Note: the PDK is modified. The flow below ran on IHP SG13G2 with a modified .lib file, in which the cells' delays, pin capacitances and power were randomly rescaled. The results are therefore not those of the original IHP SG13G2. The other PDK files (.lef, .gds, wire RC) are unchanged.

==> src/rtl/cnt_bank_seq.sv <==
// Sequencer for a bank of enable-gated terminal-count counters: runs the masked
// counters in parallel or one at a time, with clear gaps, timeout and abort.
//
// state     | meaning
// ----------+-------------------------------------------------------------
// S_IDLE    | waiting for start; results of the last run held
// S_CLEAR   | cen low for CLR_CYC cycles so the bank clears before running
// S_RUN_PAR | all masked counters enabled, collecting tc flags
// S_RUN_SEQ | counter cur_idx enabled alone until its tc
// S_GAP     | cen low for CLR_CYC cycles between sequential counters
// S_FINISH  | one-cycle done pulse, cen low
module cnt_bank_seq #(
   parameter int NUM_CNT = 32,
   parameter int IDX_W   = 5,
   parameter int TO_W    = 20,
   parameter int CLR_CYC = 4
) (
   input  logic               clock,
   input  logic               reset_n,
   input  logic               start,
   input  logic               abort,
   input  logic               mode,
   input  logic [NUM_CNT-1:0] mask,
   input  logic [TO_W-1:0]    timeout,
   input  logic [NUM_CNT-1:0] tc,
   output logic [NUM_CNT-1:0] cen,
   output logic               busy,
   output logic               done,
   output logic               err,
   output logic [NUM_CNT-1:0] done_mask,
   output logic [IDX_W-1:0]   cur_idx
);

   localparam int CLR_W = $clog2(CLR_CYC) + 1;
   localparam logic [CLR_W-1:0] CLR_LOAD = CLR_W'(CLR_CYC - 1);

   typedef enum logic [2:0] {
      S_IDLE, S_CLEAR, S_RUN_PAR, S_RUN_SEQ, S_GAP, S_FINISH
   } state_t;

   state_t             state_q, state_d;
   logic [CLR_W-1:0]   clr_cnt_q, clr_cnt_d;
   logic [TO_W-1:0]    to_cnt_q, to_cnt_d;
   logic [NUM_CNT-1:0] cen_q, cen_d;
   logic               busy_q, busy_d;
   logic               done_q, done_d;
   logic               err_q, err_d;
   logic [NUM_CNT-1:0] done_mask_q, done_mask_d;
   logic [IDX_W-1:0]   cur_idx_q, cur_idx_d;
   logic [NUM_CNT-1:0] mask_l;
   logic               mode_l;
   logic [TO_W-1:0]    to_l;
   logic               lat;
   logic [NUM_CNT-1:0] pending;
   logic [NUM_CNT-1:0] par_dm;
   logic [IDX_W-1:0]   next_idx;
   logic               to_hit;
   logic [TO_W-1:0]    to_inc;

   function automatic logic [IDX_W-1:0] lowest_idx(input logic [NUM_CNT-1:0] v);
      lowest_idx = '0;
      for (int i = NUM_CNT - 1; i >= 0; i--) begin
         if (v[i]) lowest_idx = IDX_W'(i);
      end
   endfunction

   assign pending  = mask_l & ~done_mask_q;
   assign next_idx = lowest_idx(pending);
   assign par_dm   = done_mask_q | (tc & mask_l);
   assign to_hit   = (to_l != '0) && (to_cnt_q == to_l - TO_W'(1));
   // Saturate so an unlimited run never wraps back through a small count.
   assign to_inc   = (&to_cnt_q) ? to_cnt_q : to_cnt_q + TO_W'(1);

   always_comb begin
      state_d     = state_q;
      clr_cnt_d   = clr_cnt_q;
      to_cnt_d    = to_cnt_q;
      cen_d       = '0;
      err_d       = err_q;
      done_mask_d = done_mask_q;
      cur_idx_d   = cur_idx_q;
      lat         = 1'b0;
      case (state_q)
         S_IDLE: begin
            if (start) begin
               lat         = 1'b1;
               done_mask_d = '0;
               err_d       = 1'b0;
               cur_idx_d   = '0;
               clr_cnt_d   = CLR_LOAD;
               state_d     = S_CLEAR;
            end
         end
         S_CLEAR: begin
            if (abort) begin
               err_d   = 1'b1;
               state_d = S_FINISH;
            end else if (mask_l == '0) begin
               state_d = S_FINISH;
            end else if (clr_cnt_q == '0) begin
               to_cnt_d = '0;
               if (mode_l) begin
                  state_d   = S_RUN_SEQ;
                  cur_idx_d = next_idx;
                  cen_d     = NUM_CNT'(1) << next_idx;
               end else begin
                  state_d = S_RUN_PAR;
                  cen_d   = mask_l;
               end
            end else begin
               clr_cnt_d = clr_cnt_q - CLR_W'(1);
            end
         end
         S_RUN_PAR: begin
            done_mask_d = par_dm;
            to_cnt_d    = to_inc;
            cen_d       = mask_l;
            if (abort) begin
               err_d   = 1'b1;
               state_d = S_FINISH;
               cen_d   = '0;
            end else if (par_dm == mask_l) begin
               state_d = S_FINISH;
               cen_d   = '0;
            end else if (to_hit) begin
               err_d   = 1'b1;
               state_d = S_FINISH;
               cen_d   = '0;
            end
         end
         S_RUN_SEQ: begin
            to_cnt_d = to_inc;
            cen_d    = NUM_CNT'(1) << cur_idx_q;
            if (abort) begin
               err_d   = 1'b1;
               state_d = S_FINISH;
               cen_d   = '0;
            end else if (tc[cur_idx_q]) begin
               done_mask_d[cur_idx_q] = 1'b1;
               clr_cnt_d = CLR_LOAD;
               state_d   = S_GAP;
               cen_d     = '0;
            end else if (to_hit) begin
               err_d   = 1'b1;
               state_d = S_FINISH;
               cen_d   = '0;
            end
         end
         S_GAP: begin
            if (abort) begin
               err_d   = 1'b1;
               state_d = S_FINISH;
            end else if (clr_cnt_q == '0) begin
               if (pending == '0) begin
                  state_d = S_FINISH;
               end else begin
                  to_cnt_d  = '0;
                  state_d   = S_RUN_SEQ;
                  cur_idx_d = next_idx;
                  cen_d     = NUM_CNT'(1) << next_idx;
               end
            end else begin
               clr_cnt_d = clr_cnt_q - CLR_W'(1);
            end
         end
         S_FINISH: state_d = S_IDLE;
         default:  state_d = S_IDLE;
      endcase
      busy_d = (state_d != S_IDLE);
      done_d = (state_d == S_FINISH);
   end

   always_ff @(posedge clock or negedge reset_n) begin
      if (!reset_n) begin
         state_q     <= S_IDLE;
         clr_cnt_q   <= '0;
         to_cnt_q    <= '0;
         cen_q       <= '0;
         busy_q      <= 1'b0;
         done_q      <= 1'b0;
         err_q       <= 1'b0;
         done_mask_q <= '0;
         cur_idx_q   <= '0;
         mask_l      <= '0;
         mode_l      <= 1'b0;
         to_l        <= '0;
      end else begin
         state_q     <= state_d;
         clr_cnt_q   <= clr_cnt_d;
         to_cnt_q    <= to_cnt_d;
         cen_q       <= cen_d;
         busy_q      <= busy_d;
         done_q      <= done_d;
         err_q       <= err_d;
         done_mask_q <= done_mask_d;
         cur_idx_q   <= cur_idx_d;
         if (lat) begin
            mask_l <= mask;
            mode_l <= mode;
            to_l   <= timeout;
         end
      end
   end

   assign cen       = cen_q;
   assign busy      = busy_q;
   assign done      = done_q;
   assign err       = err_q;
   assign done_mask = done_mask_q;
   assign cur_idx   = cur_idx_q;

endmodule
==> config.mk <==
export PLATFORM = ihp-sg13g2
export DESIGN_NAME = cnt_bank_seq
export DESIGN_NICKNAME = d
export VERILOG_FILES = /design/src/rtl/cnt_bank_seq.sv
export SDC_FILE = /design/constraint.sdc
export NUM_CORES = 1
export LEC_CHECK = 0
export ABC_AREA = 1
export BUFFER_PORTS_ARGS = -buffer_cell sg13g2_buf_2
export CORE_ASPECT_RATIO = 0.9
export CORE_MARGIN = 24
export CORE_UTILIZATION = 64
export CTS_BUF_LIST = sg13g2_buf_8
export CTS_CLUSTER_DIAMETER = 150
export DETAILED_ROUTE_END_ITERATION = 6
export GPL_TIMING_DRIVEN = 1
export LIB_FILES = /design/modified/sg13g2_stdcell_typ_1p20V_25C.lib
export PLACE_DENSITY = 0.91
export SYNTH_ARGS = -nofsm -noshare
export SYNTH_HDL_FRONTEND = slang
export SYNTH_SLANG_ARGS = --single-unit
==> constraint.sdc <==
create_clock -name clock -period 6.2 [get_ports clock]
set_input_delay 0 -clock clock [delete_from_list [all_inputs] [get_ports clock]]
set_output_delay 0 -clock clock [all_outputs]
set_load 0.02 [all_outputs]
==> ihp-sg13g2_excerpts/config.mk <==
# Excerpt of ihp-sg13g2/config.mk
# A value set with ?= is a default, which the design's own settings replace.
export DONT_USE_CELLS += \
sg13g2_lgcp_1 \
sg13g2_sighold \
sg13g2_slgcp_1 \
sg13g2_dfrbp_2
export IO_PLACER_V ?= Metal2
export IO_PLACER_H ?= Metal3
export MIN_ROUTING_LAYER    ?= Metal2
export MAX_ROUTING_LAYER    ?= Metal5
==> ihp-sg13g2_excerpts/tech.lef <==
# Excerpt of ihp-sg13g2/lef/sg13g2_tech.lef
LAYER Metal2
  TYPE ROUTING ;
  DIRECTION VERTICAL ;
  PITCH 0.48 ;
  WIDTH 0.20 ;
END Metal2
LAYER Metal3
  TYPE ROUTING ;
  DIRECTION HORIZONTAL ;
  PITCH 0.42 ;
  WIDTH 0.20 ;
END Metal3
LAYER Metal4
  TYPE ROUTING ;
  DIRECTION VERTICAL ;
  PITCH 0.48 ;
  WIDTH 0.20 ;
END Metal4
LAYER Metal5
  TYPE ROUTING ;
  DIRECTION HORIZONTAL ;
  PITCH 0.42 ;
  WIDTH 0.20 ;
END Metal5
# Excerpt of ihp-sg13g2/lef/sg13g2_stdcell.lef
SITE CoreSite
  CLASS CORE ;
  SIZE 0.48 BY 3.78 ;
END CoreSite
==> ihp-sg13g2_excerpts/setRC.tcl <==
# Excerpt of ihp-sg13g2/setRC.tcl
# Resistance in kohm and capacitance in pF, per um of wire. Final timing uses extracted values instead.
set_layer_rc -layer Metal2 -resistance 2.53519E-03 -capacitance 1.69121E-04
set_layer_rc -layer Metal3 -resistance 1.54329E-03 -capacitance 1.82832E-04
set_layer_rc -layer Metal4 -resistance 6.31424E-04 -capacitance 1.66454E-04
set_layer_rc -layer Metal5 -resistance 6.84051E-04 -capacitance 8.57431E-05
set_wire_rc -signal -resistance 2.07259E-03 -capacitance 1.73072E-04
set_wire_rc -clock -resistance 2.48603E-03 -capacitance 1.44812E-04
==> ihp-sg13g2_excerpts/modified/cells.lib <==
/* Modified .lib (not the original IHP SG13G2 values) */
/* Excerpt of the modified library that the flow read. It holds, for a selection of cell families,
   the type with the most total area after synthesis of run 1. It also covers part of the worst
   setup path after layout of run 1. Some of that path's arcs have their delay table, with only the
   index points near the path's slews and loads. The other tables are samples, cut to their first
   index points. Everything else is left out. */
/* /design/modified/sg13g2_stdcell_typ_1p20V_25C.lib (modified) */
library (sg13g2_stdcell_typ_1p20V_25C) {
  delay_model : table_lookup;
  capacitive_load_unit (1,pf);
  leakage_power_unit : "1pW";
  time_unit : "1ns";
  voltage_unit : "1V";
  input_threshold_pct_fall : 50;
  input_threshold_pct_rise : 50;
  nom_voltage : 1.2;
  output_threshold_pct_fall : 50;
  output_threshold_pct_rise : 50;
  slew_lower_threshold_pct_fall : 20;
  slew_lower_threshold_pct_rise : 20;
  slew_upper_threshold_pct_fall : 80;
  slew_upper_threshold_pct_rise : 80;
  power_lut_template (POWER_7x7ds1) {
    variable_1 : input_transition_time;
    variable_2 : total_output_net_capacitance;
  }
  lu_table_template (TIMING_DELAY_7x7ds1) {
    variable_1 : input_net_transition;
    variable_2 : total_output_net_capacitance;
  }
  power_lut_template (passive_POWER_7x1ds1) {
    variable_1 : input_transition_time;
  }
  cell (sg13g2_a22oi_1) {
    area : 10.8486;
    cell_leakage_power : 133.31;
    pin (Y) {
      direction : "output";
      function : "!((A1*A2)+(B1*B2))";
      max_capacitance : 0.3;
      timing () {
        related_pin : "A1";
        timing_sense : negative_unate;
        timing_type : combinational;
        cell_rise (TIMING_DELAY_7x7ds1) {
          index_1 ("0.0186, 0.0966, 0.174");
          index_2 ("0.001, 0.0234");
          values ( \
            "0.0594828, 0.204105", \
            "0.0902308, 0.240742", \
            "0.108516, 0.271237" \
          );
        }
      }
    }
    pin (A1) {
      direction : "input";
      capacitance : 0.00363122;
    }
    pin (A2) {
      direction : "input";
      capacitance : 0.00362196;
    }
    pin (B1) {
      direction : "input";
      capacitance : 0.00355431;
    }
    pin (B2) {
      direction : "input";
      capacitance : 0.00352801;
    }
  }
  cell (sg13g2_and3_1) {
    area : 12.7008;
    cell_leakage_power : 127.596;
    pin (X) {
      direction : "output";
      function : "(A*B*C)";
      max_capacitance : 0.3;
      timing () {
        related_pin : "A";
        timing_sense : positive_unate;
        timing_type : combinational;
        cell_fall (TIMING_DELAY_7x7ds1) {
          index_1 ("0.0186, 0.0966");
          index_2 ("0.001, 0.0234, 0.039");
          values ( \
            "0.117042, 0.227678, 0.295576", \
            "0.18439, 0.297881, 0.365981" \
          );
        }
      }
    }
    pin (A) {
      direction : "input";
      capacitance : 0.00375287;
    }
    pin (B) {
      direction : "input";
      capacitance : 0.00372133;
    }
    pin (C) {
      direction : "input";
      capacitance : 0.00373327;
    }
  }
  cell (sg13g2_buf_1) {
    area : 7.2576;
    cell_leakage_power : 119.142;
    pin (X) {
      direction : "output";
      function : "A";
      max_capacitance : 0.3;
      timing () {
        related_pin : "A";
        timing_sense : positive_unate;
        timing_type : combinational;
        cell_fall (TIMING_DELAY_7x7ds1) {
          index_1 ("0.174, 0.3294, 0.6408, 1.263");
          index_2 ("0.039, 0.0648, 0.108");
          values ( \
            "0.258079, 0.33295, 0.457686", \
            "0.298418, 0.373372, 0.49815", \
            "0.353951, 0.428727, 0.553069", \
            "0.42793, 0.503198, 0.627384" \
          );
        }
      }
    }
    pin (A) {
      direction : "input";
      capacitance : 0.00269343;
    }
  }
  cell (sg13g2_dfrbpq_1) {
    area : 48.9888;
    cell_leakage_power : 495.201;
    pin (Q) {
      direction : "output";
      function : "IQ";
      max_capacitance : 0.3;
      timing () {
        related_pin : "CLK";
        timing_sense : non_unate;
        timing_type : rising_edge;
        cell_fall (TIMING_DELAY_7x7ds1) {
          index_1 ("0.0186, 0.0966");
          index_2 ("0.001, 0.0234, 0.039, 0.0648");
          values ( \
            "0.262284, 0.355501, 0.414343, 0.51146", \
            "0.32622, 0.41965, 0.478725, 0.575792" \
          );
        }
      }
    }
    pin (CLK) {
      direction : "input";
      capacitance : 0.00296356;
      internal_power () {
        rise_power (passive_POWER_7x1ds1) {
          index_1 ("0.0186, 0.0966");
          values ( \
            "0.0174539, 0.0168436" \
          );
        }
      }
    }
    pin (D) {
      direction : "input";
      capacitance : 0.00151899;
    }
    pin (RESET_B) {
      direction : "input";
      capacitance : 0.00544273;
    }
    ff (IQ,IQN) {
      clear : "RESET_B'";
      clocked_on : "CLK";
      next_state : "D";
    }
  }
  cell (sg13g2_inv_1) {
    area : 5.4432;
    cell_leakage_power : 56.0728;
    pin (Y) {
      direction : "output";
      function : "!(A)";
      max_capacitance : 0.3;
    }
    pin (A) {
      direction : "input";
      capacitance : 0.00384238;
    }
  }
  cell (sg13g2_inv_2) {
    area : 7.2576;
    pin (Y) {
      direction : "output";
      function : "!(A)";
      max_capacitance : 0.6;
      timing () {
        related_pin : "A";
        timing_sense : negative_unate;
        timing_type : combinational;
        cell_fall (TIMING_DELAY_7x7ds1) {
          index_1 ("0.0186, 0.0966, 0.174");
          index_2 ("0.001, 0.0468");
          values ( \
            "0.02457, 0.101767", \
            "0.0485897, 0.166494", \
            "0.0610063, 0.21469" \
          );
        }
      }
    }
    pin (A) {
      direction : "input";
      capacitance : 0.00760434;
    }
  }
  cell (sg13g2_mux2_1) {
    area : 18.144;
    cell_leakage_power : 169.974;
    pin (X) {
      direction : "output";
      function : "(!S*A0)+(S*A1)";
      max_capacitance : 0.3;
      timing () {
        related_pin : "A0";
        timing_sense : positive_unate;
        timing_type : combinational;
        cell_rise (TIMING_DELAY_7x7ds1) {
          index_1 ("0.0186, 0.0966");
          index_2 ("0.001, 0.0234, 0.039");
          values ( \
            "0.139972, 0.265091, 0.343737", \
            "0.202892, 0.328601, 0.407417" \
          );
        }
      }
    }
    pin (A0) {
      direction : "input";
      capacitance : 0.00389277;
    }
    pin (A1) {
      direction : "input";
      capacitance : 0.00403845;
    }
    pin (S) {
      direction : "input";
      capacitance : 0.00707043;
    }
  }
  cell (sg13g2_nand2_1) {
    area : 7.2576;
    cell_leakage_power : 92.62;
    pin (Y) {
      direction : "output";
      function : "!(A*B)";
      max_capacitance : 0.3;
      timing () {
        related_pin : "B";
        timing_sense : negative_unate;
        timing_type : combinational;
        cell_fall (TIMING_DELAY_7x7ds1) {
          index_1 ("0.0186, 0.0966");
          index_2 ("0.001, 0.0234");
          values ( \
            "0.0413719, 0.151247", \
            "0.0704394, 0.194771" \
          );
        }
      }
      internal_power () {
        related_pin : "B";
        rise_power (POWER_7x7ds1) {
          index_1 ("0.0186, 0.0966");
          index_2 ("0.001, 0.0234, 0.039");
          values ( \
            "0.00214833, 0.00231082, 0.00228364", \
            "0.00198032, 0.00216089, 0.00216662" \
          );
        }
      }
    }
    pin (A) {
      direction : "input";
      capacitance : 0.00328996;
    }
    pin (B) {
      direction : "input";
      capacitance : 0.00339506;
    }
  }
  cell (sg13g2_nor2_1) {
    area : 7.2576;
    cell_leakage_power : 103.654;
    pin (Y) {
      direction : "output";
      function : "!(A+B)";
      max_capacitance : 0.3;
    }
    pin (A) {
      direction : "input";
      capacitance : 0.00374004;
    }
    pin (B) {
      direction : "input";
      capacitance : 0.00359044;
    }
  }
  cell (sg13g2_nor2_2) {
    area : 10.8864;
    pin (Y) {
      direction : "output";
      function : "!(A+B)";
      max_capacitance : 0.3;
      timing () {
        related_pin : "B";
        timing_sense : negative_unate;
        timing_type : combinational;
        cell_rise (TIMING_DELAY_7x7ds1) {
          index_1 ("0.0186, 0.0966, 0.174, 0.3294");
          index_2 ("0.001, 0.0234");
          values ( \
            "0.0354094, 0.113222", \
            "0.0588068, 0.151896", \
            "0.0708464, 0.184239", \
            "0.0875433, 0.233697" \
          );
        }
      }
    }
    pin (A) {
      direction : "input";
      capacitance : 0.00713808;
    }
    pin (B) {
      direction : "input";
      capacitance : 0.00689331;
    }
  }
  cell (sg13g2_o21ai_1) {
    area : 9.072;
    cell_leakage_power : 81.0496;
    pin (Y) {
      direction : "output";
      function : "!((A1+A2)*B1)";
      max_capacitance : 0.3;
      timing () {
        related_pin : "A1";
        timing_sense : negative_unate;
        timing_type : combinational;
        cell_rise (TIMING_DELAY_7x7ds1) {
          index_1 ("0.0186, 0.0966");
          index_2 ("0.001, 0.0234, 0.039");
          values ( \
            "0.090236, 0.301896, 0.446828", \
            "0.12872, 0.345643, 0.490957" \
          );
        }
      }
      internal_power () {
        related_pin : "B1";
        rise_power (POWER_7x7ds1) {
          index_1 ("0.0186, 0.0966, 0.174");
          index_2 ("0.001, 0.0234");
          values ( \
            "0.00231303, 0.00301445", \
            "0.00210356, 0.00269209", \
            "0.00230607, 0.00249452" \
          );
        }
      }
    }
    pin (A1) {
      direction : "input";
      capacitance : 0.00421444;
    }
    pin (A2) {
      direction : "input";
      capacitance : 0.00417575;
    }
    pin (B1) {
      direction : "input";
      capacitance : 0.00401204;
    }
  }
  cell (sg13g2_or2_1) {
    area : 9.072;
    cell_leakage_power : 98.8097;
    pin (X) {
      direction : "output";
      function : "(A+B)";
      max_capacitance : 0.3;
      timing () {
        related_pin : "B";
        timing_sense : positive_unate;
        timing_type : combinational;
        cell_fall (TIMING_DELAY_7x7ds1) {
          index_1 ("0.0186, 0.0966");
          index_2 ("0.001, 0.0234");
          values ( \
            "0.0885968, 0.155319", \
            "0.121516, 0.18913" \
          );
        }
      }
    }
    pin (A) {
      direction : "input";
      capacitance : 0.00345625;
    }
    pin (B) {
      direction : "input";
      capacitance : 0.00321597;
    }
  }
  cell (sg13g2_xnor2_1) {
    area : 14.5152;
    cell_leakage_power : 134.389;
    pin (Y) {
      direction : "output";
      function : "!(A^B)";
      max_capacitance : 0.3;
      timing () {
        related_pin : "A";
        timing_sense : non_unate;
        timing_type : combinational;
        cell_rise (TIMING_DELAY_7x7ds1) {
          index_1 ("0.0186, 0.0966, 0.174");
          index_2 ("0.001, 0.0234");
          values ( \
            "0.0582038, 0.199464", \
            "0.0876734, 0.233884", \
            "0.105981, 0.263613" \
          );
        }
      }
    }
    pin (A) {
      direction : "input";
      capacitance : 0.00697102;
    }
    pin (B) {
      direction : "input";
      capacitance : 0.0063095;
    }
  }
}
(results with the modified .lib)
Cells and area after synthesis of run 1, for the excerpt's cell types

Cells by type:

| library cell     | number | area of all instances (sq um) |
|---|---|---|
| dfrbpq_1         | 151    | 7,397.3 |
| nand2_1          | 242    | 1,756.3 |
| o21ai_1          | 168    | 1,524.1 |
| nor2_1           | 104    | 754.8 |
| inv_1            | 121    | 658.6 |
| a22oi_1          | 60     | 650.9 |
| mux2_1           | 35     | 635.0 |
| xnor2_1          | 37     | 537.1 |
| buf_1            | 65     | 471.7 |
| nor2_2           | 15     | 163.3 |
| and3_1           | 4      | 50.8 |
| inv_2            | 5      | 36.3 |
| or2_1            | 2      | 18.1 |
| other types (20) | 263    | 2,883.1 |
| all cells        | 1,272  | 17,537.5 |

Worst setup path after layout of run 1, arc by arc

Extracted parasitics: loads include the wires, and delays are computed at the effective capacitance, not at the whole load.

Path type: register to register
Launch clock arrival: 0.4500 ns

Arc by arc:

| library cell | timing arc | transitions  | input wire delay (ns) | input slew (ns) | fanout | load (pF) | cell delay (ns) | output arrival (ns) |
|---|---|---|---|---|---|---|---|---|
| dfrbpq_1     | CLK to Q   | rise to fall | 0.0000                | 0.0388          | 5      | 0.0363    | 0.4199          | 0.8698 |
| nor3_2       | A to Y     | fall to rise | 0.0018                | 0.1982          | 2      | 0.0197    | 0.2294          | 1.1010 |
| nand2_2      | A to Y     | rise to fall | 0.0004                | 0.1856          | 2      | 0.0136    | 0.1208          | 1.2222 |
| or2_1        | B to X     | fall to fall | 0.0001                | 0.0898          | 2      | 0.0164    | 0.1650          | 1.3872 |
| nor2_2       | B to Y     | fall to rise | 0.0001                | 0.0699          | 2      | 0.0151    | 0.1061          | 1.4934 |
| nand2b_2     | B to Y     | rise to fall | 0.0002                | 0.0958          | 2      | 0.0151    | 0.1010          | 1.5946 |
| nor2_2       | B to Y     | fall to rise | 0.0001                | 0.0787          | 2      | 0.0169    | 0.1170          | 1.7117 |
| inv_2        | A to Y     | rise to fall | 0.0002                | 0.1075          | 2      | 0.0125    | 0.0812          | 1.7931 |
| nor3_2       | C to Y     | fall to rise | 0.0001                | 0.0554          | 2      | 0.0150    | 0.1383          | 1.9315 |
| nand2_2      | A to Y     | rise to fall | 0.0001                | 0.1503          | 2      | 0.0209    | 0.1375          | 2.0692 |
| nor2_2       | B to Y     | fall to rise | 0.0002                | 0.1086          | 2      | 0.0179    | 0.1332          | 2.2026 |
| nand2b_2     | B to Y     | rise to fall | 0.0003                | 0.1153          | 2      | 0.0170    | 0.1132          | 2.3161 |
| nor2_2       | B to Y     | fall to rise | 0.0003                | 0.0890          | 2      | 0.0152    | 0.1145          | 2.4309 |
| nand2b_2     | B to Y     | rise to fall | 0.0001                | 0.0999          | 2      | 0.0173    | 0.1095          | 2.5405 |
| nor2_2       | B to Y     | fall to rise | 0.0001                | 0.0869          | 2      | 0.0172    | 0.1219          | 2.6625 |
| nand2b_2     | B to Y     | rise to fall | 0.0002                | 0.1104          | 2      | 0.0155    | 0.1067          | 2.7694 |
| nor2_2       | B to Y     | fall to rise | 0.0001                | 0.0827          | 2      | 0.0149    | 0.1108          | 2.8802 |
| nand2b_2     | B to Y     | rise to fall | 0.0001                | 0.0990          | 3      | 0.0126    | 0.0943          | 2.9746 |
| and3_1       | A to X     | fall to fall | 0.0002                | 0.0715          | 1      | 0.0081    | 0.1982          | 3.1730 |
| nor3_2       | C to Y     | fall to rise | 0.0001                | 0.0739          | 1      | 0.0048    | 0.0915          | 3.2645 |
| nand3_1      | A to Y     | rise to fall | 0.0000                | 0.0843          | 7      | 0.0642    | 0.5355          | 3.8000 |
| buf_1        | A to X     | fall to fall | 0.0026                | 0.6327          | 7      | 0.0445    | 0.3683          | 4.1710 |
| buf_1        | A to X     | fall to fall | 0.0004                | 0.1908          | 8      | 0.0583    | 0.3182          | 4.4895 |
| nand2b_2     | B to Y     | fall to rise | 0.0002                | 0.2404          | 1      | 0.0066    | 0.0809          | 4.5706 |
| nand2_1      | B to Y     | rise to fall | 0.0001                | 0.0696          | 1      | 0.0077    | 0.0962          | 4.6669 |

Arrival: 4.6669 ns
Data required time: 6.4251 ns
Slack: 1.7581 ns

(results with the modified .lib)
==> impl_summary.log, run 1 <==
[metrics] run status: complete, but fails checks
[metrics] violated checks: fanout limit
[metrics] Max IR drop VDD: 0.00852 V
[metrics] class of the most critical setup path: reg -> reg
[metrics] maximum level of the CTS H-tree: 5
[metrics] max-fanout violation count: 1
[metrics] remaining antenna violation count: 0
[metrics] achievable frequency: 225 MHz
[metrics] Tot GR Track Use: 14.6%
[metrics] total wire length after detailed routing: 50.2 mm
[metrics] Clock Skew: 0.0122 ns
[metrics] critical path cell sequence: nor3_2, nand2_2, or2_1, nor2_2, nand2b_2, nor2_2, inv_2, nor3_2, nand2_2, nor2_2, nand2b_2, nor2_2, nand2b_2, nor2_2, nand2b_2, nor2_2, nand2b_2, and3_1, nor3_2, nand3_1, buf_1, buf_1, nand2b_2, nand2_1
[metrics] average wire length per cell after detail routing: 31.9 um
[metrics] synth top area cells: dfrbpq_1 (42%), nand2_1 (10%), o21ai_1 (8.7%)
[metrics] number of max-cap violations: 0
[metrics] number of clock sinks: 151
[metrics] insertion delay to the later sink of the worst-skew pair: 0.45 ns
[metrics] number of antenna violations at the first check in global routing: 0
[metrics] fraction of layout cells with a size suffix above 1: 17.3%
[metrics] number of register bits inferred by synthesis: 151
[metrics] Post CTS Setup Buffer Count: 0
[metrics] static leakage power: 552 nW
[metrics] TritonCTS clock tree: done
[metrics] wire length of the first global-routing pass: 75.1 mm
[metrics] number of setup violations in the final report: 0
[metrics] maximum number of pins on one net before global-route repair: 17
[metrics] Largest stage delay, worst path: 0.54 ns
[metrics] number of iterations in the first detailed-routing pass: 5
[metrics] worst min-delay path startpoint: tc[23]
[metrics] proportion of netlist area held by the largest area contributor: 42.2%
[metrics] CTS-repair resized insts: 0
[metrics] Syn-to-layout area delta: 21.2%
[metrics] final routed DRC violation total: 0
[metrics] part of the Yosys area used for sequential elements: 42.2%
[metrics] areal power density over the cells: 276 nW/um^2
[metrics] most numerous cell types in the synthesized netlist: nand2_1 (242), o21ai_1 (168), dfrbpq_1 (151)
[metrics] data required time at the worst endpoint: 6.43 ns
[metrics] cell taking the most area after synthesis: dfrbpq_1
[metrics] post-synthesis average cell area: 13.8 um^2
[metrics] share of cell area taken by muxes after synthesis: 3.62%
[metrics] CTS Buffer Depth: 3
[metrics] clock share of power: 17.5%
[metrics] final period utilization: 71.6%
[metrics] post-synthesis share of cell area spent on xor and xnor gates: 3.39%
[metrics] time the final worst path needs with I/O delays and setup: 4.44 ns
[metrics] number of hold violations in the final report: 0
[metrics] io pins: 161
[metrics] main combinational cell family by area after synthesis: simple AND/OR/NAND/NOR gates
[metrics] HPWL after detailed placement: 36.7 mm
[metrics] Hold Worst Slack: 0.0384 ns
[metrics] synthesized netlist cell count: 1272
[metrics] terminus of the critical flop-to-flop path: cen[21]
[metrics] count of buffering cells on the critical path with inverters included: 3
[metrics] area fraction in and, or, nand and nor cells after synthesis: 26.6%
[metrics] nets@finish: 1657
[metrics] RSZ-0062 raised after global routing: no
[metrics] depth of the worst register-to-register path: 24
[metrics] summed area of non-filler cells in the final layout: 21300 um^2
[metrics] Worst setup EP type: register
[metrics] vias: 11000
[metrics] hold crit path type: in -> reg
[metrics] die span in x: 223 um
[metrics] minimum setup slack among reg-to-reg paths: 1.76 ns
[metrics] cell with the most instances after synthesis: nand2_1
[metrics] max_slew headroom: 72.1%
[metrics] data arrival time of the critical path: 4.67 ns
[metrics] placeable core area: 26300 um^2
[metrics] total die area: 45600 um^2
[metrics] launching point of the worst reg2reg path: to_l[0]
[metrics] largest fanout on the critical path: 8
[metrics] Slowest cell on crit path: nand3_1
[metrics] CP Depth: 24
[metrics] number of distinct standard cells referenced by the synthesized netlist: 33
[metrics] post-synthesis compound-gate area fraction: 16.9%
[metrics] number of design-rule violations left by the first detailed-router iteration: 1423
[metrics] Syn Nets: 1361
[metrics] die outline height: 205 um
[metrics] share of power burned in registers: 51.6%
[metrics] combinational cell fraction of total power: 31.0%
[metrics] PortBufs: 160
[metrics] switching pwr: 1.73 mW
[metrics] number of fillers in the final layout: 1022
[metrics] total negative slack: 0 ns
[metrics] Final Slew Violations: 0
[metrics] Post-Place Cell Area: 19100 um^2
[metrics] TritonCTS buffer count: 49
[metrics] antenna diode count: 0
[metrics] worst min-delay path endpoint: done_mask[23]
[metrics] number of tapcells: 0
[metrics] CTS Root Cell: buf_8
[metrics] cell family with the largest share of critical-path delay: simple AND/OR/NAND/NOR gates
[metrics] count of warnings emitted by yosys: 1
[metrics] Net Sw Frac: 29.4%
[metrics] starting utilization of the core area: 66.6%
[metrics] RePlAce Congestion: 0.612
[metrics] via count of the first global-routing pass: 10500
[metrics] post-synthesis instance area: 17500 um^2
[metrics] total overflow reported by the global router: 0
[metrics] Worst Tran Pin Value: 0.700 ns
[metrics] number of cell rows: 40
[metrics] total internal power: 4.14 mW
[metrics] clock-pin slew of the registers on the worst-case setup and hold paths: 0.04 ns
[metrics] Hold Path Stages: 5
[metrics] via density per instance: 6.98
[metrics] sort of element at the start of the critical path: register
[metrics] top flip-flop cell by instance count after synthesis: dfrbpq_1
==> power groups by stage <==
stage	clock network, mW	registers (mW)	logic (mW)
floorplan	0	2.93	1.32
global placement	0	3.02	1.67
detailed placement	0	3.03	1.70
CTS	1.02	3.01	1.75
global route	1.07	3.05	1.95
finish	1.02	3.03	1.82
==> through the flow <==
| stage | setup slack, ns | total power [mW] | cells | util (%) |
|---|---|---|---|---|
| global placement | 2.18 | 4.68 | 1461 | 72.7 |
| floorplan | 2.90 | 4.25 | 1272 | - |
| global route | 1.54 | 6.07 | 1575 | 80.7 |
| finish | 1.76 | 5.87 | 1575 | 80.7 |
| detailed placement | 1.99 | 4.73 | 1461 | 72.7 |
| CTS | 1.85 | 5.77 | 1575 | 80.7 |
==> cell type report <==
| class | instances | area [um^2] | share of cell area (%) |
|---|---|---|---|
| multi-input cells | 923 | 8860 | 41.7 |
| flip-flops and latches | 151 | 7400 | 34.8 |
| repair buffers | 315 | 3080 | 14.5 |
| clock buffers | 49 | 1160 | 5.44 |
| inverters | 128 | 717 | 3.37 |
| clock inverters | 9 | 49.0 | 0.230 |
==> kinds of logic (layout without fill, tap and decap cells) <==
family | after synthesis | count (layout)
and+or+nand+nor | 541 | 541
AOI/OAI and AO/OA | 306 | 306
buffers and inverters | 198 | 501
DFF | 151 | 151
xor gates and xnor gates | 41 | 41
muxes | 35 | 35
==> metal layers <==
metal	up-vias	GRT usage, %	wire, um
Metal4	118	2.04	6040
Metal2	4935	33.8	21500
Metal5	-	0.378	1080
Metal1	5027	-	-
Metal3	913	23.2	21600
==> worst max-delay path by stage <==
stage / start / end / slack (ns)
finish: to_l[0] / cen[21] / 1.76
global route: to_l[0] / cen[21] / 1.54
CTS: to_l[0] / cen[21] / 1.85
global placement: to_l[0] / cen[29] / 2.18
detailed placement: to_l[0] / cen[24] / 1.99
floorplan: to_l[0] / cen[18] / 2.90
==> flip-flops by register name, indices dropped and copies added, names as in the netlist <==
signal	cells
done	1
to_l	20
clr_cnt_q	3
done_mask	32
err	1
to_cnt_q	20
mode_l	1
cur_idx	5
cen	32
state_q	3
mask_l	32
busy	1
==> cell usage in the layout, fill, tap and decap left out, drive strengths merged, types with 54 or more instances in the layout <==
cell type	synthesis	final
a21oi	65	65
dfrbpq	151	151
inv	128	137
buf	70	308
a22oi	60	60
o21ai	168	168
dlygate4sd3	0	56
nor2	119	119
nor4	54	54
nand2	249	249
==> worst reg2reg max path, stage by stage, from the launching register on <==
cell and delay (ns):
dfrbpq_1 0.42, nor3_2 0.23, nand2_2 0.12, or2_1 0.17, nor2_2 0.11, nand2b_2 0.10
nor2_2 0.12, inv_2 0.08, nor3_2 0.14, nand2_2 0.14, nor2_2 0.13, nand2b_2 0.11
nor2_2 0.11, nand2b_2 0.11, nor2_2 0.12, nand2b_2 0.11, nor2_2 0.11, nand2b_2 0.09
and3_1 0.20, nor3_2 0.09, nand3_1 0.54, buf_1 0.37, buf_1 0.32, nand2b_2 0.08
nand2_1 0.10
==> timing repair <==
item / 4_1_cts / 5_1_grt
hold buffers: 56 / 0
hold endpoints to repair: 60 / 0
endpoints found under the setup margin: 0 / 0
Power figures use the tool's default switching activity.
==> inputs of run 2 (changes only) <==
- CORE_UTILIZATION: 64 -> 54
- PLACE_DENSITY: 0.91 -> 0.81
- clock period: 6.2 -> 3.8 ns (I/O delays scaled with it)
(results with the modified .lib)
==> impl_summary.log, run 2 (synthesis results as in run 1) <==
[metrics] total overflow reported by the global router: 0
[metrics] Syn-to-layout area delta: 25.7%
[metrics] final period utilization: 95.7%
[metrics] Hold Path Stages: 5
[metrics] Metal2 Routed Length: 21.6 mm
[metrics] vias: 10700
[metrics] Metal4 routed wirelength: 4.36 mm
[metrics] largest fanout on the critical path: 7
[metrics] total wire length after detailed routing: 49.8 mm
[metrics] Tot GR Track Use: 12.1%
[metrics] run status: complete, but fails checks
[metrics] fraction of layout cells with a size suffix above 1: 18.2%
[metrics] number of setup violations in the final report: 0
[metrics] PortBufs: 160
[metrics] number of design-rule violations left by the first detailed-router iteration: 1046
[metrics] final cell utilization of the core: 69.9%
[metrics] violated checks: fanout limit
[metrics] number of max-cap violations: 0
[metrics] Hold Worst Slack: 0.0351 ns
[metrics] maximum number of pins on one net before global-route repair: 17
[metrics] most common cell type on the critical path: nor2_2
[metrics] io pins: 161
[metrics] clock-pin slew of the registers on the worst-case setup and hold paths: 0.04 ns
[metrics] CTS Buffer Depth: 3
[metrics] CTS Root Cell: buf_8
[metrics] number of iterations in the first detailed-routing pass: 5
[metrics] sort of element at the start of the critical path: register
[metrics] remaining antenna violation count: 0
[metrics] number of clock sinks: 151
[metrics] nets@finish: 1734
[metrics] Clock Skew: 0.0146 ns
[metrics] Worst setup EP type: register
[metrics] maximum level of the CTS H-tree: 5
[metrics] data required time at the worst endpoint: 4.00 ns
[metrics] Max IR drop VDD: 0.0196 V
[metrics] average wire length per cell after detail routing: 30.1 um
[metrics] Final Power: 9.87 mW
[metrics] number of fillers in the final layout: 1481
[metrics] static leakage power: 913 nW
[metrics] uppermost metal layer occupied by signal nets: Metal5
[metrics] Slowest cell on crit path: dfrbpq_2
[metrics] placeable core area: 31500 um^2
[metrics] wire length of the first global-routing pass: 72.6 mm
[metrics] number of antenna violations at the first check in global routing: 0
[metrics] most common cell after layout, fill and taps aside: nand2_1
[metrics] HPWL after detailed placement: 39.4 mm
[metrics] max_slew headroom: 75.5%
[metrics] depth of the worst register-to-register path: 27
[metrics] via density per instance: 6.50
[metrics] combined area of the multi-input logic cells: 8870 um^2
[metrics] TritonCTS buffer count: 49
[metrics] number of cell rows: 44
[metrics] TritonCTS clock tree: done
[metrics] die span in x: 238 um
[metrics] time the final worst path needs with I/O delays and setup: 3.64 ns
[metrics] data arrival time of the critical path: 3.83 ns
[metrics] achievable frequency: 275 MHz
[metrics] Largest stage delay, worst path: 0.36 ns
[metrics] Final Slew Violations: 0
[metrics] antenna diode count: 0
[metrics] RePlAce Congestion: 0.568
[metrics] areal power density over the cells: 448 nW/um^2
[metrics] max-fanout violation count: 1
[metrics] footprint of the flip-flops and latches: 7410 um^2
[metrics] starting utilization of the core area: 55.6%
[metrics] via count of the first global-routing pass: 10400
[metrics] number of tapcells: 0
[metrics] commonest non-fill, non-tap cells in the layout: nand2_1 (239), o21ai_1 (168), buf_2 (164), buf_1 (159), dfrbpq_1 (145)
[metrics] class of the most critical setup path: reg -> reg
[metrics] die outline height: 219 um
[metrics] amount of wire on Metal3 after detailed routing: 22.8 mm
[metrics] number of hold violations in the final report: 0
[metrics] total die area: 52100 um^2
[metrics] Worst Tran Pin Value: 0.613 ns
[metrics] hold crit path type: in -> reg
[metrics] insertion delay to the later sink of the worst-skew pair: 0.45 ns
[metrics] RSZ-0062 raised after global routing: yes
[metrics] final routed DRC violation total: 0
==> run 2: per-stage QoR <==
step	TNS [ns]	cell area [um^2]	worst slack, ns	cells
finish	0	22000	0.165	1652
global route	-0.820	22000	-0.0988	1652
CTS	0	21700	0.0162	1623
detailed placement	0	19600	0.0524	1509
global placement	0	19600	0.213	1509
floorplan	0	17500	0.503	1272
==> run 2: layer usage <==
metal	global-route usage, %	up-vias
Metal1	-	5173
Metal2	27.1	4814
Metal3	20.4	680
Metal4	0.915	66
Metal5	0.603	-
==> run 2: worst max-delay path, delay by kind of cell, from the launching register on <==
| kind | cells | cell delay [ns] |
|---|---|---|
| compound gates | 3 | 0.37 |
| simple gates | 17 | 1.93 |
| buf+inv | 7 | 0.70 |
| flops | 1 | 0.36 |
==> run 2: final timing paths <==
path                                  to    startpoint  slack [ns]
max                          to_cnt_q[2]   to_cnt_q[1]        0.16
min                        done_mask[20]        tc[20]        0.04
max reg2reg                  to_cnt_q[2]   to_cnt_q[1]        0.16
min reg2reg                 clr_cnt_q[2]  clr_cnt_q[2]        0.47
max in group asynchronous   done_mask[5]       reset_n        2.05
min in group asynchronous        to_l[3]       reset_n        0.46
==> run 2: cell type report <==
cell class              instances  area share, %
clock buffers                  49           5.24
clock inverters                 9          0.222
inverters                     128           3.26
multi-input cells             923           40.3
flip-flops and latches        151           33.6
repair buffers                392           17.4
==> run 2: where the power goes <==
part	total [mW]	internal, mW	switching (mW)
registers	4.76	4.44	0.323
clock network	1.65	1.10	0.547
logic	3.45	1.45	2.00
==> run 2: what timing repair did <==
action,4_1_cts,5_1_grt
setup buffers,0,29
endpoints found under the setup margin,0,54
hold buffers,56,0
endpoints found under the hold margin,58,0
resized for setup,0,18
==> inputs of run 3 (changes only) <==
- CORE_MARGIN: 24 -> unset
(results with the modified .lib)
==> impl_summary.log, run 3 (synthesis results as in run 1) <==
[metrics] final period utilization: 96.9%
[metrics] Final Slew Violations: 0
[metrics] data arrival time of the critical path: 3.91 ns
[metrics] total die area: 46300 um^2
[metrics] vias: 11000
[metrics] RePlAce Congestion: 0.563
[metrics] clock-pin slew of the registers on the worst-case setup and hold paths: 0.04 ns
[metrics] maximum number of pins on one net before global-route repair: 17
[metrics] remaining antenna violation count: 0
[metrics] number of antenna violations at the first check in global routing: 0
[metrics] fraction of layout cells with a size suffix above 1: 18.0%
[metrics] max_slew headroom: 71.4%
[metrics] Post-Place Cell Area: 19500 um^2
[metrics] max-fanout violation count: 1
[metrics] number of tapcells: 0
[metrics] number of fillers in the final layout: 1540
[metrics] TritonCTS clock tree: done
[metrics] Worst Tran Pin Value: 0.717 ns
[metrics] via density per instance: 6.65
[metrics] HPWL after detailed placement: 38.2 mm
[metrics] total overflow reported by the global router: 0
[metrics] starting utilization of the core area: 55.6%
[metrics] amount of wire on Metal3 after detailed routing: 23.2 mm
[metrics] number of setup violations in the final report: 0
[metrics] final cell utilization of the core: 69.5%
[metrics] total wire length after detailed routing: 49.2 mm
[metrics] achievable frequency: 272 MHz
[metrics] largest fanout on the critical path: 8
[metrics] class of the most critical setup path: reg -> reg
[metrics] share of power burned in registers: 48.6%
[metrics] most common cell after layout, fill and taps aside: nand2_1
[metrics] hold crit path type: in -> reg
[metrics] Metal4 routed wirelength: 4.00 mm
[metrics] via count of the first global-routing pass: 10200
[metrics] number of hold violations in the final report: 0
[metrics] Final Power: 9.85 mW
[metrics] run status: complete, but fails checks
[metrics] Max IR drop VDD: 0.00717 V
[metrics] Net Sw Frac: 29.4%
[metrics] insertion delay to the later sink of the worst-skew pair: 0.44 ns
[metrics] CTS Buffer Depth: 3
[metrics] number of max-cap violations: 0
[metrics] number of design-rule violations left by the first detailed-router iteration: 1123
[metrics] Clock Skew: 0.0137 ns
[metrics] switching pwr: 2.89 mW
[metrics] CTS Root Cell: buf_8
[metrics] violated checks: fanout limit
[metrics] number of iterations in the first detailed-routing pass: 7
[metrics] clock share of power: 16.8%
[metrics] maximum level of the CTS H-tree: 5
[metrics] PortBufs: 160
[metrics] wire length of the first global-routing pass: 70.8 mm
[metrics] most common cell type on the critical path: nor2_2
[metrics] number of clock sinks: 151
[metrics] Syn-to-layout area delta: 24.9%
[metrics] Largest stage delay, worst path: 0.36 ns
[metrics] nets@finish: 1728
[metrics] number of cell rows: 44
[metrics] Slowest cell on crit path: dfrbpq_1
[metrics] summed area of non-filler cells in the final layout: 21900 um^2
[metrics] Metal2 Routed Length: 21.4 mm
[metrics] die span in x: 225 um
[metrics] placeable core area: 31500 um^2
[metrics] total internal power: 6.95 mW
[metrics] average wire length per cell after detail routing: 29.9 um
[metrics] static leakage power: 900 nW
[metrics] Tot GR Track Use: 13.4%
[metrics] io pins: 161
[metrics] TritonCTS buffer count: 49
[metrics] die outline height: 206 um
[metrics] final routed DRC violation total: 0
[metrics] sort of element at the start of the critical path: register
[metrics] time the final worst path needs with I/O delays and setup: 3.68 ns
[metrics] antenna diode count: 0
[metrics] Worst setup EP type: register
[metrics] combinational cell fraction of total power: 34.6%
[metrics] areal power density over the cells: 449 nW/um^2
[metrics] data required time at the worst endpoint: 4.03 ns
[metrics] commonest non-fill, non-tap cells in the layout: nand2_1 (238), o21ai_1 (168), buf_2 (164), buf_1 (159), dfrbpq_1 (145)
-- run 3: final cells by class --
class                           count  area [um^2]  area share, %
Clock buffer                       49         1160           5.27
Clock inverter                      9         49.0          0.224
Timing Repair Buffer              386         3700           16.9
Inverter                          128          719           3.28
Sequential cell                   151         7410           33.8
Multi-Input combinational cell    923         8880           40.5
-- run 3: what timing repair did --
| action | 4_1_cts | 5_1_grt |
|---|---|---|
| gates resized for setup | 0 | 20 |
| endpoints found under the setup margin | 0 | 53 |
| endpoints found under the hold margin | 55 | 0 |
| setup buffers | 0 | 25 |
| hold buffers | 55 | 0 |
-- run 3: final timing paths --
| check | from | to | slack (ns) | cells after the start |
|---|---|---|---|---|
| setup reg to reg | to_cnt_q[2] | to_cnt_q[2] | 0.12 | 27 |
| setup / recovery | to_cnt_q[2] | to_cnt_q[2] | 0.12 | 27 |
| max in group asynchronous | reset_n | to_l[3] | 2.56 | 5 |
| hold / removal | tc[6] | done_mask[6] | 0.05 | 5 |
| min in group asynchronous | reset_n | to_cnt_q[16] | 0.18 | 2 |
| hold reg to reg | clr_cnt_q[2] | clr_cnt_q[2] | 0.46 | 2 |
-- run 3: per-layer routing --
| metal | up-vias | track usage (%) | part of all wire [%] |
|---|---|---|---|
| Metal1 | 5171 | - | - |
| Metal2 | 4997 | 30.0 | 44 |
| Metal3 | 728 | 23.6 | 47 |
| Metal4 | 55 | 0.422 | 8.1 |
| Metal5 | - | 0.0745 | 1.1 |
-- run 3: worst max-delay path: cells and delay by family, from the launching register on --
kind,cells,cell delay (ns)
and+or+nand+nor,18,2.22
buffers and inverters,7,0.70
DFF,1,0.36
AOI/OAI and AO/OA,2,0.22
-- run 3: metrics by stage --
step           hold WS (ns)  setup TNS, ns  std cells  worst slack, ns
6_report             0.0477              0       1646            0.118
5_1_grt              0.0438          -2.09       1646           -0.164
4_1_cts             0.00891              0       1621           0.0298
3_5_place_dp          0.247              0       1508           0.0970
3_3_place_gp          0.245              0       1508            0.325
2_1_floorplan         0.155              0       1272            0.503
-- run 3: power by group through the flow --
stage          registers, mW  clock network (mW)  logic [mW]
2_1_floorplan           4.77                   0        2.16
3_3_place_gp            4.79                   0        3.05
3_5_place_dp            4.80                   0        3.10
4_1_cts                 4.77                1.66        3.16
5_1_grt                 4.82                1.73        3.62
6_report                4.78                1.66        3.41
